<file path="config.mk">
export PLATFORM = asap7
export DESIGN_NAME = io_step_controller_flat
export DESIGN_NICKNAME = d
export VERILOG_FILES = /design/src/rtl/io_step_controller_pkg.sv /design/src/rtl/io_step_controller_if.sv /design/src/rtl/io_step_controller_btn_debouncer.sv /design/src/rtl/io_step_controller.sv /design/src/flat_wrapper.sv
export SDC_FILE = /design/constraint.sdc
export NUM_CORES = 1
export LEC_CHECK = 0
export BUFFER_PORTS_ARGS = -buffer_cell BUFx2_ASAP7_75t_R
export CAP_MARGIN = 5
export CORE_MARGIN = 0.5
export CORE_UTILIZATION = 42
export CORNER = TC
export CTS_CLUSTER_DIAMETER = 30
export DETAILED_ROUTE_END_ITERATION = 10
export PLACE_DENSITY_LB_ADDON = 0.3
export SYNTH_ARGS = -nofsm -noshare
export SYNTH_HDL_FRONTEND = slang
export SYNTH_SLANG_ARGS = --single-unit
</file>
<file path="constraint.sdc">
# times in ps, capacitances in fF
create_clock -name clk -period 260 [get_ports clk]
set_input_delay 39 -clock clk [delete_from_list [all_inputs] [get_ports clk]]
set_output_delay 39 -clock clk [all_outputs]
set_load 5 [all_outputs]
</file>
<file path="src/rtl/io_step_controller_pkg.sv">
// Shared definitions for the I/O step controller.
//   state_t             : FSM encodings (3-bit)
//   KIND_IN / KIND_OUT  : value of the kind register for in / out instructions
//   DEBOUNCE_CYCLES_DEF : default debounce length (board clock)
package io_step_controller_pkg;
  typedef enum logic [2:0] {
    IDLE         = 3'd0,
    ARM          = 3'd1,
    WAIT_PRESS   = 3'd2,
    WAIT_RELEASE = 3'd3,
    COMMIT       = 3'd4
  } state_t;

  localparam logic KIND_IN  = 1'b0;
  localparam logic KIND_OUT = 1'b1;

  localparam int DEBOUNCE_CYCLES_DEF = 1_000_000;
endpackage

</file>
<file path="src/rtl/io_step_controller_if.sv">
// Core-side handshake between the decoder/datapath and the I/O step controller.
//   in_req, out_req : decoder strobes for the in / out instruction
//   out_data        : value to display for out
//   halt, commit    : stall and one-cycle retire pulse back to the core
//   in_data         : captured switch value for the register write path
// master = core side, slave = controller.
interface io_step_controller_if;
  logic        in_req;
  logic        out_req;
  logic [31:0] out_data;
  logic        halt;
  logic        commit;
  logic [31:0] in_data;

  modport master (output in_req, out_req, out_data, input halt, commit, in_data);
  modport slave  (input in_req, out_req, out_data, output halt, commit, in_data);
endinterface

</file>
<file path="src/rtl/io_step_controller_btn_debouncer.sv">
// Button conditioner: 2-FF synchronizer followed by a level debouncer.
//   clk, rst : clock, synchronous active-high reset
//   btn      : raw asynchronous button
//   db       : debounced level; flips after DEBOUNCE_CYCLES consecutive
//              synchronized samples that differ from it
module btn_debouncer #(
  parameter int DEBOUNCE_CYCLES = 4
) (
  input  logic clk,
  input  logic rst,
  input  logic btn,
  output logic db
);
  localparam int CW = $clog2(DEBOUNCE_CYCLES + 1);

  logic          sync1, sync2;
  logic [CW-1:0] cnt;

  always_ff @(posedge clk) begin
    if (rst) begin
      sync1 <= 1'b0;
      sync2 <= 1'b0;
      db    <= 1'b0;
      cnt   <= '0;
    end else begin
      sync1 <= btn;
      sync2 <= sync1;
      if (sync2 == db) begin
        cnt <= '0;
      end else if (cnt == CW'(DEBOUNCE_CYCLES - 1)) begin
        // this sample is the DEBOUNCE_CYCLES-th differing one
        db  <= sync2;
        cnt <= '0;
      end else if (cnt != CW'(DEBOUNCE_CYCLES)) begin
        cnt <= cnt + 1'b1;
      end
    end
  end
endmodule

</file>
<file path="src/rtl/io_step_controller.sv">
// Stalls the core on in/out instructions until the operator confirms with a
// debounced press-and-release, then retires the instruction with one commit
// cycle. in captures the switches on the press; out latches the display on
// the commit edge.
//   clk, rst : clock, synchronous active-high reset
//   core     : decoder/core handshake (in_req, out_req, out_data, halt,
//              commit, in_data)
//   btn, sw  : raw confirm button and switches
//   display  : latched display value
//   busy     : FSM not idle
module io_step_controller
  import io_step_controller_pkg::*;
#(
  parameter int DEBOUNCE_CYCLES = DEBOUNCE_CYCLES_DEF,
  parameter int SW_W            = 18
) (
  input  logic                 clk,
  input  logic                 rst,
  io_step_controller_if.slave  core,
  input  logic                 btn,
  input  logic [SW_W-1:0]      sw,
  output logic [31:0]          display,
  output logic                 busy
);
  state_t            state, nxt;
  logic              kind;
  logic              db;
  logic [SW_W-1:0]   sw_s1, sw_s2;
  logic              req;

  btn_debouncer #(.DEBOUNCE_CYCLES(DEBOUNCE_CYCLES)) u_db (
    .clk (clk),
    .rst (rst),
    .btn (btn),
    .db  (db)
  );

  assign req  = core.in_req | core.out_req;
  assign busy = (state != IDLE);

  always_ff @(posedge clk) begin
    if (rst) begin
      state        <= IDLE;
      kind         <= KIND_IN;
      core.in_data <= '0;
      display      <= '0;
      sw_s1        <= '0;
      sw_s2        <= '0;
    end else begin
      state <= nxt;
      sw_s1 <= sw;
      sw_s2 <= sw_s1;
      // in wins if the decoder ever raises both strobes
      if (state == IDLE && req)
        kind <= core.out_req & ~core.in_req;
      if (state == WAIT_PRESS && db && kind == KIND_IN)
        core.in_data <= 32'(sw_s2);
      if (state == COMMIT && kind == KIND_OUT)
        display <= core.out_data;
    end
  end

  // halt is combinational so the stall covers the very cycle the request shows up
  always_comb begin
    nxt         = state;
    core.halt   = 1'b0;
    core.commit = 1'b0;
    case (state)
      IDLE: begin
        if (req) begin
          core.halt = 1'b1;
          nxt       = db ? ARM : WAIT_PRESS;
        end
      end
      ARM: begin
        core.halt = 1'b1;
        if (!db) nxt = WAIT_PRESS;
      end
      WAIT_PRESS: begin
        core.halt = 1'b1;
        if (db) nxt = WAIT_RELEASE;
      end
      WAIT_RELEASE: begin
        core.halt = 1'b1;
        if (!db) nxt = COMMIT;
      end
      COMMIT: begin
        core.commit = 1'b1;
        nxt         = IDLE;
      end
      default: nxt = IDLE;
    endcase
  end
endmodule

</file>
<file path="src/flat_wrapper.sv">
// flat-port wrapper written by rule: the top's interface ports become plain ports
module io_step_controller_flat import io_step_controller_pkg::*;
#(
  parameter int DEBOUNCE_CYCLES = DEBOUNCE_CYCLES_DEF,
  parameter int SW_W            = 18
)
  (clk, rst, btn, sw, display, busy, core_in_req, core_out_req, core_out_data, core_halt, core_commit, core_in_data);
  io_step_controller_if core_i ();
  input  logic clk;
  input  logic rst;
  input  logic btn;
  input  logic [SW_W-1:0] sw;
  output logic [31:0] display;
  output logic busy;
  input wire logic [$bits(core_i.in_req)-1:0] core_in_req;
  input wire logic [$bits(core_i.out_req)-1:0] core_out_req;
  input wire logic [$bits(core_i.out_data)-1:0] core_out_data;
  output wire logic [$bits(core_i.halt)-1:0] core_halt;
  output wire logic [$bits(core_i.commit)-1:0] core_commit;
  output wire logic [$bits(core_i.in_data)-1:0] core_in_data;
  assign core_i.in_req = core_in_req;
  assign core_i.out_req = core_out_req;
  assign core_i.out_data = core_out_data;
  assign core_halt = core_i.halt;
  assign core_commit = core_i.commit;
  assign core_in_data = core_i.in_data;
  io_step_controller #(.DEBOUNCE_CYCLES(DEBOUNCE_CYCLES), .SW_W(SW_W)) u_core (.clk(clk), .rst(rst), .core(core_i), .btn(btn), .sw(sw), .display(display), .busy(busy));
endmodule
</file>
<file path="asap7_excerpts/config.mk">
# From asap7/config.mk (excerpt)
# A value set with ?= is a default, which the design's own settings replace.
export DONT_USE_CELLS          = *x1p*_ASAP7* *xp*_ASAP7*
export DONT_USE_CELLS          += SDF* ICG*
export IO_PLACER_H             ?= M4
export IO_PLACER_V             ?= M5
export MIN_ROUTING_LAYER       ?= M2
export MIN_CLK_ROUTING_LAYER   ?= M4
export MAX_ROUTING_LAYER       ?= M7
</file>
<file path="asap7_excerpts/tech.lef">
# From asap7/lef/asap7_tech_1x_201209.lef (excerpt)
LAYER M2
  TYPE ROUTING ;
  DIRECTION HORIZONTAL ;
  WIDTH 0.018 ;
  PITCH 0.045 0.036 ;
END M2
LAYER M3
  TYPE ROUTING ;
  DIRECTION VERTICAL ;
  PITCH 0.036 ;
  WIDTH 0.018 ;
END M3
LAYER M4
  TYPE ROUTING ;
  DIRECTION HORIZONTAL ;
  PITCH 0.048 ;
  WIDTH 0.024 ;
END M4
LAYER M5
  TYPE ROUTING ;
  DIRECTION VERTICAL ;
  PITCH 0.048 ;
  WIDTH 0.024 ;
END M5
LAYER M6
  TYPE ROUTING ;
  DIRECTION HORIZONTAL ;
  PITCH 0.064 ;
  WIDTH 0.032 ;
END M6
LAYER M7
  TYPE ROUTING ;
  DIRECTION VERTICAL ;
  PITCH 0.064 ;
  WIDTH 0.032 ;
  TYPE ROUTING ;
  DIRECTION VERTICAL ;
END M7
# From asap7/lef/asap7sc7p5t_28_R_1x_220121a.lef (excerpt)
SITE asap7sc7p5t
  CLASS CORE ;
  SIZE 0.054 BY 0.270 ;
END asap7sc7p5t
</file>
<file path="asap7_excerpts/setRC.tcl">
# From asap7/setRC.tcl (excerpt)
# Resistance in kohm and capacitance in fF, per um of wire. Final timing uses extracted values instead.
set_layer_rc -layer M2 -resistance 4.62311E-02 -capacitance 1.84542E-01
set_layer_rc -layer M3 -resistance 3.63251E-02 -capacitance 1.53955E-01
set_layer_rc -layer M4 -resistance 2.03083E-02 -capacitance 1.89434E-01
set_layer_rc -layer M5 -resistance 1.93005E-02 -capacitance 1.71593E-01
set_layer_rc -layer M6 -resistance 1.18619E-02 -capacitance 1.76146E-01
set_layer_rc -layer M7 -resistance 1.25311E-02 -capacitance 1.47030E-01
set_wire_rc -signal -resistance 3.23151E-02 -capacitance 1.73323E-01
set_wire_rc -clock -resistance 5.13971E-02 -capacitance 1.44549E-01
</file>
<file path="asap7_excerpts/cells.lib">
/* An excerpt, not the whole library; the values are those that the flow read. It holds, for a
   selection of cell families, the type with the most total area after synthesis of the first run.
   Some cells of the worst setup path after synthesis of the first run are included. Delay tables
   are given for some arcs of that path. All files have the units and conditions of the first. Other
   cells, attributes and tables are omitted. */
/* asap7/lib/NLDM/asap7sc7p5t_OA_RVT_TT_nldm_211120.lib.gz */
library (asap7sc7p5t_OA_RVT_TT_nldm_211120) {
  delay_model : table_lookup;
  capacitive_load_unit (1,ff);
  leakage_power_unit : "1pW";
  time_unit : "1ps";
  voltage_unit : "1V";
  input_threshold_pct_fall : 50;
  input_threshold_pct_rise : 50;
  nom_temperature : 25;
  nom_voltage : 0.7;
  output_threshold_pct_fall : 50;
  output_threshold_pct_rise : 50;
  slew_lower_threshold_pct_fall : 10;
  slew_lower_threshold_pct_rise : 10;
  slew_upper_threshold_pct_fall : 90;
  slew_upper_threshold_pct_rise : 90;
  operating_conditions (PVT_0P7V_25C) {
    process : 1;
    temperature : 25;
    voltage : 0.7;
  }
  cell (OA211x2_ASAP7_75t_R) {
    area : 0.11664;
    leakage_power () {
      value : 158.446;
    }
    pin (Y) {
      direction : output;
      function : "(A1 * B * C) + (A2 * B * C)";
    }
    pin (A1) {
      direction : input;
      capacitance : 0.488092;
    }
    pin (A2) {
      direction : input;
      capacitance : 0.516908;
    }
    pin (B) {
      direction : input;
      capacitance : 0.393812;
    }
    pin (C) {
      direction : input;
      capacitance : 0.404454;
    }
  }
}
/* asap7/lib/NLDM/asap7sc7p5t_SEQ_RVT_TT_nldm_220123.lib */
library (asap7sc7p5t_SEQ_RVT_TT_nldm_220123) {
  lu_table_template (delay_template_7x7) {
    variable_1 : input_net_transition;
    variable_2 : total_output_net_capacitance;
  }
  cell (DFFHQNx1_ASAP7_75t_R) {
    area : 0.2916;
    leakage_power () {
      value : 229.737;
    }
    pin (QN) {
      direction : output;
      function : "IQN";
      timing () {
        related_pin : "CLK";
        timing_sense : non_unate;
        timing_type : rising_edge;
        cell_fall (delay_template_7x7) {
          index_1 ("5, 10, 20, 40, 80, 160, 320");
          index_2 ("0.72, 1.44, 2.88, 5.76, 11.52, 23.04, 46.08");
          values ( \
            "45.3965, 50.6291, 58.9449, 71.3712, 92.0028, 130.155, 205.035", \
            "47.1353, 52.3665, 60.6831, 73.1098, 93.7363, 131.906, 206.78", \
            "50.4067, 55.6394, 63.9543, 76.3841, 97.0178, 135.181, 210.049", \
            "56.0443, 61.2689, 69.5821, 82.014, 102.663, 140.816, 215.688", \
            "63.7522, 69.0054, 77.3232, 89.7627, 110.403, 148.556, 223.446", \
            "74.2208, 79.4393, 87.7537, 100.194, 120.85, 159.017, 233.905", \
            "88.24, 93.4425, 101.744, 114.199, 134.848, 173.039, 247.907" \
          );
        }
      }
    }
    pin (CLK) {
      direction : input;
      capacitance : 0.474736;
    }
    pin (D) {
      direction : input;
      capacitance : 0.558822;
    }
    ff (IQN,IQNN) {
      clocked_on : "CLK";
      next_state : "!D";
    }
  }
}
/* asap7/lib/NLDM/asap7sc7p5t_SIMPLE_RVT_TT_nldm_211120.lib.gz */
library (asap7sc7p5t_SIMPLE_RVT_TT_nldm_211120) {
  lu_table_template (delay_template_7x7_x1) {
    variable_1 : input_net_transition;
    variable_2 : total_output_net_capacitance;
  }
  cell (AND2x2_ASAP7_75t_R) {
    area : 0.08748;
    pin (Y) {
      direction : output;
      function : "(A * B)";
      timing () {
        related_pin : "A";
        timing_sense : positive_unate;
        timing_type : combinational;
        cell_fall (delay_template_7x7_x1) {
          index_1 ("5, 10, 20, 40, 80, 160, 320");
          index_2 ("1.44, 2.88, 5.76, 11.52, 23.04, 46.08, 92.16");
          values ( \
            "19.9919, 23.1239, 28.4419, 38.1415, 57.0317, 94.551, 169.473", \
            "21.725, 24.9537, 30.1952, 40.002, 58.8645, 96.4032, 171.287", \
            "25.4196, 28.5315, 33.8085, 43.554, 62.4467, 99.9708, 174.893", \
            "32.0602, 35.2617, 40.5906, 50.3558, 69.2527, 106.786, 181.715", \
            "42.0096, 45.4473, 51.0381, 60.9304, 79.8153, 117.313, 192.227", \
            "56.0245, 59.8294, 65.762, 75.786, 94.7709, 132.358, 207.182", \
            "75.3548, 79.7091, 86.2756, 96.7841, 115.751, 153.2, 228.1" \
          );
        }
      }
    }
    pin (A) {
      direction : input;
      capacitance : 0.483326;
    }
    pin (B) {
      direction : input;
      capacitance : 0.526322;
    }
  }
  cell (NAND2x1_ASAP7_75t_R) {
    area : 0.08748;
    leakage_power () {
      value : 91.2355;
    }
    pin (Y) {
      direction : output;
      function : "(!A) + (!B)";
    }
    pin (A) {
      direction : input;
      capacitance : 0.990183;
    }
    pin (B) {
      direction : input;
      capacitance : 0.990331;
    }
  }
  cell (OR5x1_ASAP7_75t_R) {
    area : 0.11664;
    pin (Y) {
      direction : output;
      function : "(A) + (B) + (C) + (D) + (E)";
      timing () {
        related_pin : "B";
        timing_sense : positive_unate;
        timing_type : combinational;
        cell_fall (delay_template_7x7_x1) {
          index_1 ("5, 10, 20, 40, 80, 160, 320");
          index_2 ("0.72, 1.44, 2.88, 5.76, 11.52, 23.04, 46.08");
          values ( \
            "40.2912, 44.8073, 52.0783, 63.9474, 84.4972, 122.653, 197.505", \
            "41.3453, 45.8883, 53.1285, 65.0112, 85.5596, 123.711, 198.561", \
            "43.4673, 48.015, 55.2629, 67.1346, 87.6673, 125.863, 200.691", \
            "47.8563, 52.3407, 59.5825, 71.4489, 92.0036, 130.148, 205.004", \
            "55.5851, 60.2643, 67.7799, 79.8665, 100.514, 138.732, 213.563", \
            "67.1004, 71.9537, 79.4567, 91.8224, 112.855, 151.625, 226.544", \
            "84.306, 89.5504, 97.5761, 110.228, 131.456, 170.203, 245.729" \
          );
        }
      }
    }
    pin (A) {
      direction : input;
      capacitance : 0.516661;
    }
    pin (B) {
      direction : input;
      capacitance : 0.469667;
    }
    pin (C) {
      direction : input;
      capacitance : 0.468006;
    }
    pin (D) {
      direction : input;
      capacitance : 0.468636;
    }
    pin (E) {
      direction : input;
      capacitance : 0.505944;
    }
  }
}
</file>
**Cells and area after synthesis of the first run, for the excerpt's cell types**

Cells by type:

| cell type | count | total area (µm²) |
|---|---|---|
| DFFHQNx1 | 113 | 32.951 |
| OA211x2 | 57 | 6.648 |
| NAND2x1 | 62 | 5.424 |
| AND2x2 | 25 | 2.187 |
| OR5x1 | 3 | 0.350 |
| types not in the excerpt (22) | 196 | 14.434 |
| all cells | 456 | 61.994 |

**Cell delays on the worst setup path before layout of the first run**

No wires, ideal clock.

- Path type: register to register
- Clock arrival at the launching flip-flop: 0.0 ps

Arc by arc:

| cell type | timing arc | edges | slew at the input (ps) | load capacitance (fF) | arc delay (ps) |
|---|---|---|---|---|---|
| DFFHQNx1 | CLK -> QN | rise -> fall | 0.0 | 4.23 | 63.0 |
| OR5x1 | B -> Y | fall -> fall | 43.5 | 1.20 | 51.6 |
| BUFx6f | A -> Y | fall -> fall | 20.1 | 6.36 | 23.9 |
| OR3x1 | C -> Y | fall -> fall | 12.1 | 2.75 | 38.5 |
| OA31x2 | A1 -> Y | fall -> fall | 25.8 | 4.11 | 34.6 |
| BUFx6f | A -> Y | fall -> fall | 22.2 | 5.61 | 24.0 |
| AND2x2 | A -> Y | fall -> fall | 11.3 | 0.56 | 20.2 |

- Arrival time: 255.9 ps
- Required time: 254.7 ps
- Setup slack: -1.2 ps

==> results of run 1 <==
cells by family (layout without fill, tap and decap cells):
kind of cell	Yosys count	count (layout)	share of synthesized area [%]
compound gates	69	70	13.24
xor+xnor	4	4	1.035
buf+inv	116	326	10.18
flops	113	113	53.15
other cells	1	14	0.07056
simple gates	153	153	22.32
state kept, by name, indices dropped and copies added, names as in the netlist:
register and count:
u_core.u_db.sync2 1, u_core.display 32, u_core.u_db.sync1 1, u_core.u_db.cnt 20, u_core.u_db.db 1, u_core.sw_s1 18
u_core.kind 1, u_core.state 3, u_core.core.in_data 18, u_core.sw_s2 18
layer usage:
| layer | part of all wire (%) | vias up | track usage, % |
|---|---|---|---|
| M1 | - | 1861 | - |
| M2 | 40 | 2212 | 16.10 |
| M3 | 47 | 217 | 15.13 |
| M4 | 8.1 | 77 | 3.597 |
| M5 | 5.0 | 0 | 3.947 |
| M6 | 0 | 0 | 0 |
| M7 | 0 | - | 0 |
area by class of cell:
| type | count | share of cell area, % |
|---|---|---|
| clock buffer | 26 | 5.491 |
| clock inverter | 6 | 0.5871 |
| inverter | 79 | 4.144 |
| multi-input combinational | 227 | 27.27 |
| sequential | 113 | 39.03 |
| tap | 88 | 3.039 |
| tie | 14 | 0.7253 |
| timing repair buffer | 215 | 19.72 |
stage by stage:
stage / area, um^2 / setup WS (ps) / hold slack (ps) / instances / setup TNS (ps)
finish: 84.43 / -11.52 / 6.834 / 768 / -17.25
floorplan: 62.56 / 1.277 / 45.05 / 469 / 0
global placement: 72.71 / 8.314 / 45.73 / 655 / 0
detailed placement: 72.71 / 5.329 / 48.55 / 655 / 0
global route: 84.43 / -23.53 / 1.649 / 768 / -45.43
CTS: 83.91 / -14.28 / 3.872 / 765 / -14.28
power by group through the flow:
stage / clock network (W) / registers, W / logic, W
global placement: 0 / 0.000543 / 0.0000441
global route: 0.000607 / 0.000528 / 0.0000692
floorplan: 0 / 0.000543 / 0.0000307
finish: 0.000580 / 0.000528 / 0.0000659
detailed placement: 0 / 0.000543 / 0.0000444
CTS: 0.000589 / 0.000528 / 0.0000654
worst max-delay path: cells and delay by family (launching register included):
family	cells	cell delay (ps)
simple gates	3	74
flops	1	57
buf+inv	1	19
worst paths after layout:
kind | slack [ps] | endpoint | start | cells past startpoint
worst min register to register | 44 | u_core.sw_s2[6] | u_core.sw_s1[6] | 1
worst min-delay path | 7 | u_core.display[30] | core_out_data[30] | 3
worst max-delay path | -12 | core_halt | u_core.state[0] | 4
worst max register to register | -6 | u_core.u_db.db | u_core.u_db.cnt[4] | 5
what timing repair did:
item | 4_1_cts | 5_1_grt
endpoints found under the setup margin | 3 | 18
endpoints found under the hold margin | 52 | 0
resized for setup | 9 | 3
gates cloned | 0 | 1
hold buffers | 72 | 0
pin swaps | 4 | 6
setup buffers | 6 | 2
cell usage in the layout (no fill, tap or decap), types with 2 or more instances in the layout:
master	count
OA211x2_ASAP7_75t_R	57
INVx5_ASAP7_75t_R	2
NAND2x1_ASAP7_75t_R	62
OR4x1_ASAP7_75t_R	8
BUFx3_ASAP7_75t_R	33
XOR2x2_ASAP7_75t_R	4
INVx1_ASAP7_75t_R	77
NOR2x1_ASAP7_75t_R	21
BUFx6f_ASAP7_75t_R	5
OAI21x1_ASAP7_75t_R	8
AND3x1_ASAP7_75t_R	11
BUFx10_ASAP7_75t_R	21
AND2x2_ASAP7_75t_R	25
DFFHQNx1_ASAP7_75t_R	113
OR3x1_ASAP7_75t_R	12
TIELOx1_ASAP7_75t_R	14
BUFx2_ASAP7_75t_R	179
AND4x1_ASAP7_75t_R	2
BUFx4f_ASAP7_75t_R	2
INVx3_ASAP7_75t_R	5
OR5x1_ASAP7_75t_R	3
OR2x2_ASAP7_75t_R	3
OA31x2_ASAP7_75t_R	2
==> results.md, run 1 <==
### Pwr
* **Net Sw Power** 0.0002458 W
* **Internal** 0.0009288 W
* **total power** 0.001175 W
* **peak supply drop** 0.004616 V
* **Pwr Density** 13,910 mW/mm^2
* **leakage dissipation** 84.25 nW
* **switching share of power** 20.93%
* **Reg power frac** 45.0%
* **clock network fraction of total power** 49.4%
* **combinational power share** 5.6%

### Finish
* **number of fillers in the final layout** 702
* **register area** 32.95 um^2
* **final net count** 722
* **layout cell share with drive strength beyond 1** 50.59%
* **total area of multi-input combinational cells** 23.02 um^2
* **Core Util, Final** 58.76%
* **diode count** 0
* **growth of design area from synthesis to finish** 36.20%

### Yosys
* **flops & latches, synth** 113
* **share of async-settable or async-resettable flops after synthesis** 0%
* **cells taking the most area after synthesis** DFFHQNx1_ASAP7_75t_R 53%, OA211x2_ASAP7_75t_R 11%, NAND2x1_ASAP7_75t_R 8.7%, INVx1_ASAP7_75t_R 5.6%, BUFx2_ASAP7_75t_R 4.0%
* **number of warnings issued by yosys** 1
* **Netlist cell types** 27
* **Syn Inst Count** 456
* **post-synthesis sequential area ratio** 53.15%
* **area share of the largest cell type after synthesis** 53.15%
* **most common cell in the synthesized netlist** DFFHQNx1_ASAP7_75t_R
* **Most used DFF post-synth** DFFHQNx1_ASAP7_75t_R
* **post-synthesis cell area** 61.99 um^2
* **average cell area after synthesis** 0.1360 um^2
* **cell type with the largest total area after synthesis** DFFHQNx1_ASAP7_75t_R
* **Commonest cells post-synth** 113 x DFFHQNx1_ASAP7_75t_R, 79 x INVx1_ASAP7_75t_R, 62 x NAND2x1_ASAP7_75t_R, 57 x OA211x2_ASAP7_75t_R, 34 x BUFx2_ASAP7_75t_R

### Detailed routing
* **sum of routed wire segments on M2** 421 um
* **routed length per instance** 1.387 um
* **length of the first detailed-routing pass in iterations** 3
* **DRT iter0 DRCs** 83
* **M4 WL post-DR** 86 um
* **Via-to-Cell Ratio** 5.686
* **wire length reported by the detailed router** 1065 um
* **Routed M3 length** 503 um
* **Detail Route Antenna Nets** 0
* **vias post-DR** 4,367
* **# DRC** 0

### STA
* **worst setup skew after layout** 4.770 ps
* **worst slew margin relative to its limit** 73.88%
* **least setup slack across all paths after layout** -11.52 ps
* **worst slew pin tran** 83.57 ps
* **number of pins exceeding their max-slew limit in the final report** 0
* **Final Hold Violating Endpoints** 0
* **total of endpoints with negative setup slack in the final report** 2
* **top achievable clock speed** 3.683 GHz
* **unrepaired setup endpoints after global routing** true
* **share of the clock period used by the worst path** 104.4%
* **min Tclk post-route** 271.5 ps

### Global route
* **first-pass GRT wire length** 1801 um
* **overall overflow remaining after global route** 0
* **via count of the first global-routing pass** 4,419
* **pin count of the biggest net entering global routing** 72
* **overall routing resource usage** 7.903%

### Floorplan
* **total die area** 172.9 um^2
* **height of the die** 13.15 um
* **Boundary Pins** 122
* **row count** 44
* **die span in x** 13.15 um
* **core box area** 143.7 um^2
* **effective utilization at floorplan** 43.14%

### CTS
* **cell at the root of the clock tree** BUFx4_ASAP7_75t_R
* **Clock Path Buffers** 2
* **latest clock arrival within the worst-skew pair** 81 ps
* **CTS H-tree lvls** 4
* **CTS tree** done
* **TritonCTS Sinks** 113
* **clock slew at the register clock pins of the worst setup and hold paths** 14 ps
* **Inserted Clock Buffers** 17

### Status
* **violations in the final reports** setup timing
* **run status** complete, but fails checks

### Setup path
* **critical path peak fanout** 3
* **peak per-stage delay on the critical path** 57 ps
* **path type of the worst setup path** register to output pin
* **type of element capturing the critical path** output pin
* **cell breakdown of the critical path** NAND2x1, OR3x1, AND2x2, BUFx6f
* **slowest library cell on the worst path** DFFHQNx1_ASAP7_75t_R
* **arrival time at the worst endpoint** 233 ps
* **kind of launch point of the worst setup path** register
* **CP required** 221 ps

### Job
* **max capacitance violation total** 0

### Placement
* **port bufs** 107
* **placed wire-length estimate** 703.7 um
* **final weighted congestion in routability-driven placement** 0.5456

### Worst hold path
* **type of the tightest min-delay check** input pin to register

Note: power is estimated with default switching activity, not from simulation.
==> run 2: changes to the inputs <==
--- a/config.mk
+++ b/config.mk
@@ -12,7 +12,7 @@
 export CORNER = TC
 export CTS_CLUSTER_DIAMETER = 30
 export DETAILED_ROUTE_END_ITERATION = 10
-export PLACE_DENSITY_LB_ADDON = 0.3
+export PLACE_DENSITY = 0.71
 export SYNTH_ARGS = -nofsm -noshare
 export SYNTH_HDL_FRONTEND = slang
 export SYNTH_SLANG_ARGS = --single-unit
==> run 2 against run 1 <==
The run still ends with setup timing unresolved. Flip-flop and latch count unchanged. Core utilization fell by 0.27 points. Count of clock-buffer cells in the layout is 3 higher. Clock skew grew 1.1 ps. Sequential power about the same. Critical path type unchanged.
==> results.md, run 2 (synthesized netlist as in run 1, its figures left out) <==
### Worst hold path
* **startpoint of the worst hold path** core_out_data[15]
* **type of the tightest min-delay check** input pin to register

### Setup path
* **WP buf/inv** 1, unchanged
* **Worst setup endpoint** core_halt
* **kind of cell with the highest combined delay on the critical path** simple AND/OR/NAND/NOR gates
* **path type of the worst setup path** register to output pin
* **type of element capturing the critical path** output pin
* **critical path peak fanout** 2, -1
* **Reg2Reg Launch Point** u_core.u_db.cnt[4]
* **R2R Path End** u_core.u_db.db
* **slowest library cell on the worst path** DFFHQNx1_ASAP7_75t_R
* **peak per-stage delay on the critical path** 57 ps, about the same
* **arrival time at the worst endpoint** 229 ps, -4 ps
* **Register-to-Register Path Depth** 5, unchanged
* **kind of launch point of the worst setup path** register
* **cell breakdown of the critical path** NAND2x1, OR3x1, AND2x2, BUFx6f
* **reg-to-reg slack, setup** 4 ps, +10 ps
* **CP Depth** 4, unchanged
* **CP required** 221 ps, about the same
* **CP startpoint** u_core.state[1]

### Job
* **max capacitance violation total** 0, unchanged

### Status
* **run status** complete, but fails checks
* **violations in the final reports** setup timing

### Pwr
* **combinational power share** 5.8%, +0.2 points
* **switching share of power** 20.21%, -0.72 points
* **clock network fraction of total power** 48.3%, -1.1 points
* **Internal** 0.0009190 W, -1.0%
* **peak supply drop** 0.004420 V, -4.3%
* **leakage dissipation** 83.77 nW, -0.56%
* **Pwr Density** 13,710 mW/mm^2, -1.5%
* **total power** 0.001152 W, -1.9%
* **Net Sw Power** 0.0002328 W, -5.3%
* **Reg power frac** 45.9%, +0.9 points

### Global route
* **via count of the first global-routing pass** 4,401, -0.41%
* **overall overflow remaining after global route** 0, unchanged
* **pin count of the biggest net entering global routing** 72, unchanged
* **overall routing resource usage** 7.906%, about the same
* **first-pass GRT wire length** 1807 um, +0.33%

### Floorplan
* **die span in x** 13.15 um, unchanged
* **Boundary Pins** 122, unchanged
* **row count** 44, unchanged
* **total die area** 172.9 um^2, unchanged
* **height of the die** 13.15 um, unchanged
* **effective utilization at floorplan** 43.14%, unchanged
* **core box area** 143.7 um^2, unchanged

### Detailed routing
* **# DRC** 0, unchanged
* **Via-to-Cell Ratio** 5.747, +1.1%
* **Routed M3 length** 522 um, +3.8%
* **routed length per instance** 1.388 um, about the same
* **Detail Route Antenna Nets** 0, unchanged
* **DRT iter0 DRCs** 112, +35%
* **vias post-DR** 4,402, +0.80%
* **M4 WL post-DR** 84 um, -2.3%
* **wire length reported by the detailed router** 1063 um, -0.19%
* **sum of routed wire segments on M2** 399 um, -5.2%
* **length of the first detailed-routing pass in iterations** 4, +1

### Finish
* **most flop-heavy register** u_core.display
* **flip-flop count of the largest register after layout** 32, unchanged
* **Core Util, Final** 58.48%, -0.27 points
* **layout cell share with drive strength beyond 1** 50.44%, -0.15 points
* **highest-count cells in the layout ignoring fill and taps** 181 x BUFx2_ASAP7_75t_R, 113 x DFFHQNx1_ASAP7_75t_R, 77 x INVx1_ASAP7_75t_R
* **most common library cell in the layout ignoring fill and taps** BUFx2_ASAP7_75t_R
* **largest registers** u_core.display (32), u_core.u_db.cnt (20)
* **diode count** 0, unchanged
* **final net count** 721, -0.14%
* **Layout Cells excl Fill** 766, -0.26%
* **growth of design area from synthesis to finish** 35.56%

### CTS
* **Inserted Clock Buffers** 17, unchanged
* **cell at the root of the clock tree** BUFx4_ASAP7_75t_R
* **clock slew at the register clock pins of the worst setup and hold paths** 13 ps, about the same
* **CTS H-tree lvls** 4, unchanged
* **latest clock arrival within the worst-skew pair** 82 ps, about the same
* **TritonCTS Sinks** 113, unchanged
* **Clock Path Buffers** 2, unchanged
* **CTS tree** done

### STA
* **total of endpoints with negative setup slack in the final report** 1, -1
* **worst setup skew after layout** 5.823 ps, +1.053 ps
* **min Tclk post-route** 267.6 ps, -3.925 ps
* **least setup slack across all paths after layout** -7.596 ps, +3.925 ps
* **number of pins exceeding their max-slew limit in the final report** 0, unchanged
* **worst slew margin relative to its limit** 72.56%, -1.3 points
* **Final Hold Violating Endpoints** 0, unchanged
* **unrepaired setup endpoints after global routing** true
* **hold_ws** 6.745 ps, -0.08983 ps
* **worst slew pin tran** 87.79 ps, +4.220 ps
* **share of the clock period used by the worst path** 102.9%, -1.5 points
* **top achievable clock speed** 3.737 GHz, +1.5%

### Placement
* **# placed instances** 649, -0.92%
* **placed wire-length estimate** 697.3 um, -0.91%
* **worst setup slack after placement** 3.935 ps, -1.394 ps
* **final weighted congestion in routability-driven placement** 0.5623, +3.1%
* **port bufs** 107, unchanged

==> run 2: worst register-to-register path, delay by kind of cell, from the launching register on <==
family | cells | stage delay, ps
AO/OA/AOI/OAI | 1 | 37
buffers and inverters | 1 | 23
AND/OR/NAND/NOR | 3 | 134
flip-flops | 1 | 53
==> run 2: routing by layer <==
metal	global-route usage, %	vias to the layer above	share of wire, %
M7	0	-	0
M6	0	0	0
M5	4.089	0	5.4
M4	3.528	91	7.9
M3	15.43	239	49
M2	15.71	2217	38
M1	-	1855	-
==> run 2: power groups by stage <==
stage	Combinational, W	Clock [W]	Sequential (W)
floorplan	0.0000307	0	0.000543
global placement	0.0000435	0	0.000542
global route	0.0000694	0.000582	0.000528
finish	0.0000665	0.000557	0.000528
detailed placement	0.0000437	0	0.000543
CTS	0.0000647	0.000565	0.000528
==> run 2: how the worst min path moves through the flow <==
stage	cells after the start	endpoint	slack (ps)
final	3	u_core.display[15]	7
after detailed placement	1	u_core.sw_s2[6]	46
after CTS	3	u_core.display[20]	4
after global placement	1	u_core.sw_s2[6]	46
after global routing	3	u_core.display[21]	0.5
after floorplan	1	u_core.sw_s1[0]	45
==> run 2: through the flow <==
step                TNS [ps]  area (um^2)
CTS                   -5.433        83.46
global route          -23.84        84.04
finish                -7.596        84.04
floorplan                  0        62.56
detailed placement         0        72.24
global placement           0        72.24
==> run 2: what timing repair did <==
item,CTS,global route
hold endpoints to repair,52,0
setup buffers,9,5
cloned,0,0
endpoints found under the setup margin,8,8
gates resized for setup,6,6
pin swaps,2,6
hold buffers,72,0
==> run 2: final cells by class <==
| class | instances | area [um^2] |
|---|---|---|
| fillers | 673 | 59.66 |
| clock inverters | 2 | 0.1750 |
| tie cells | 14 | 0.6124 |
| multi-input cells | 226 | 22.80 |
| flip-flops and latches | 113 | 32.95 |
| inverters | 79 | 3.499 |
| repair buffers | 215 | 16.71 |
| clock buffers | 29 | 4.724 |
| well taps | 88 | 2.566 |
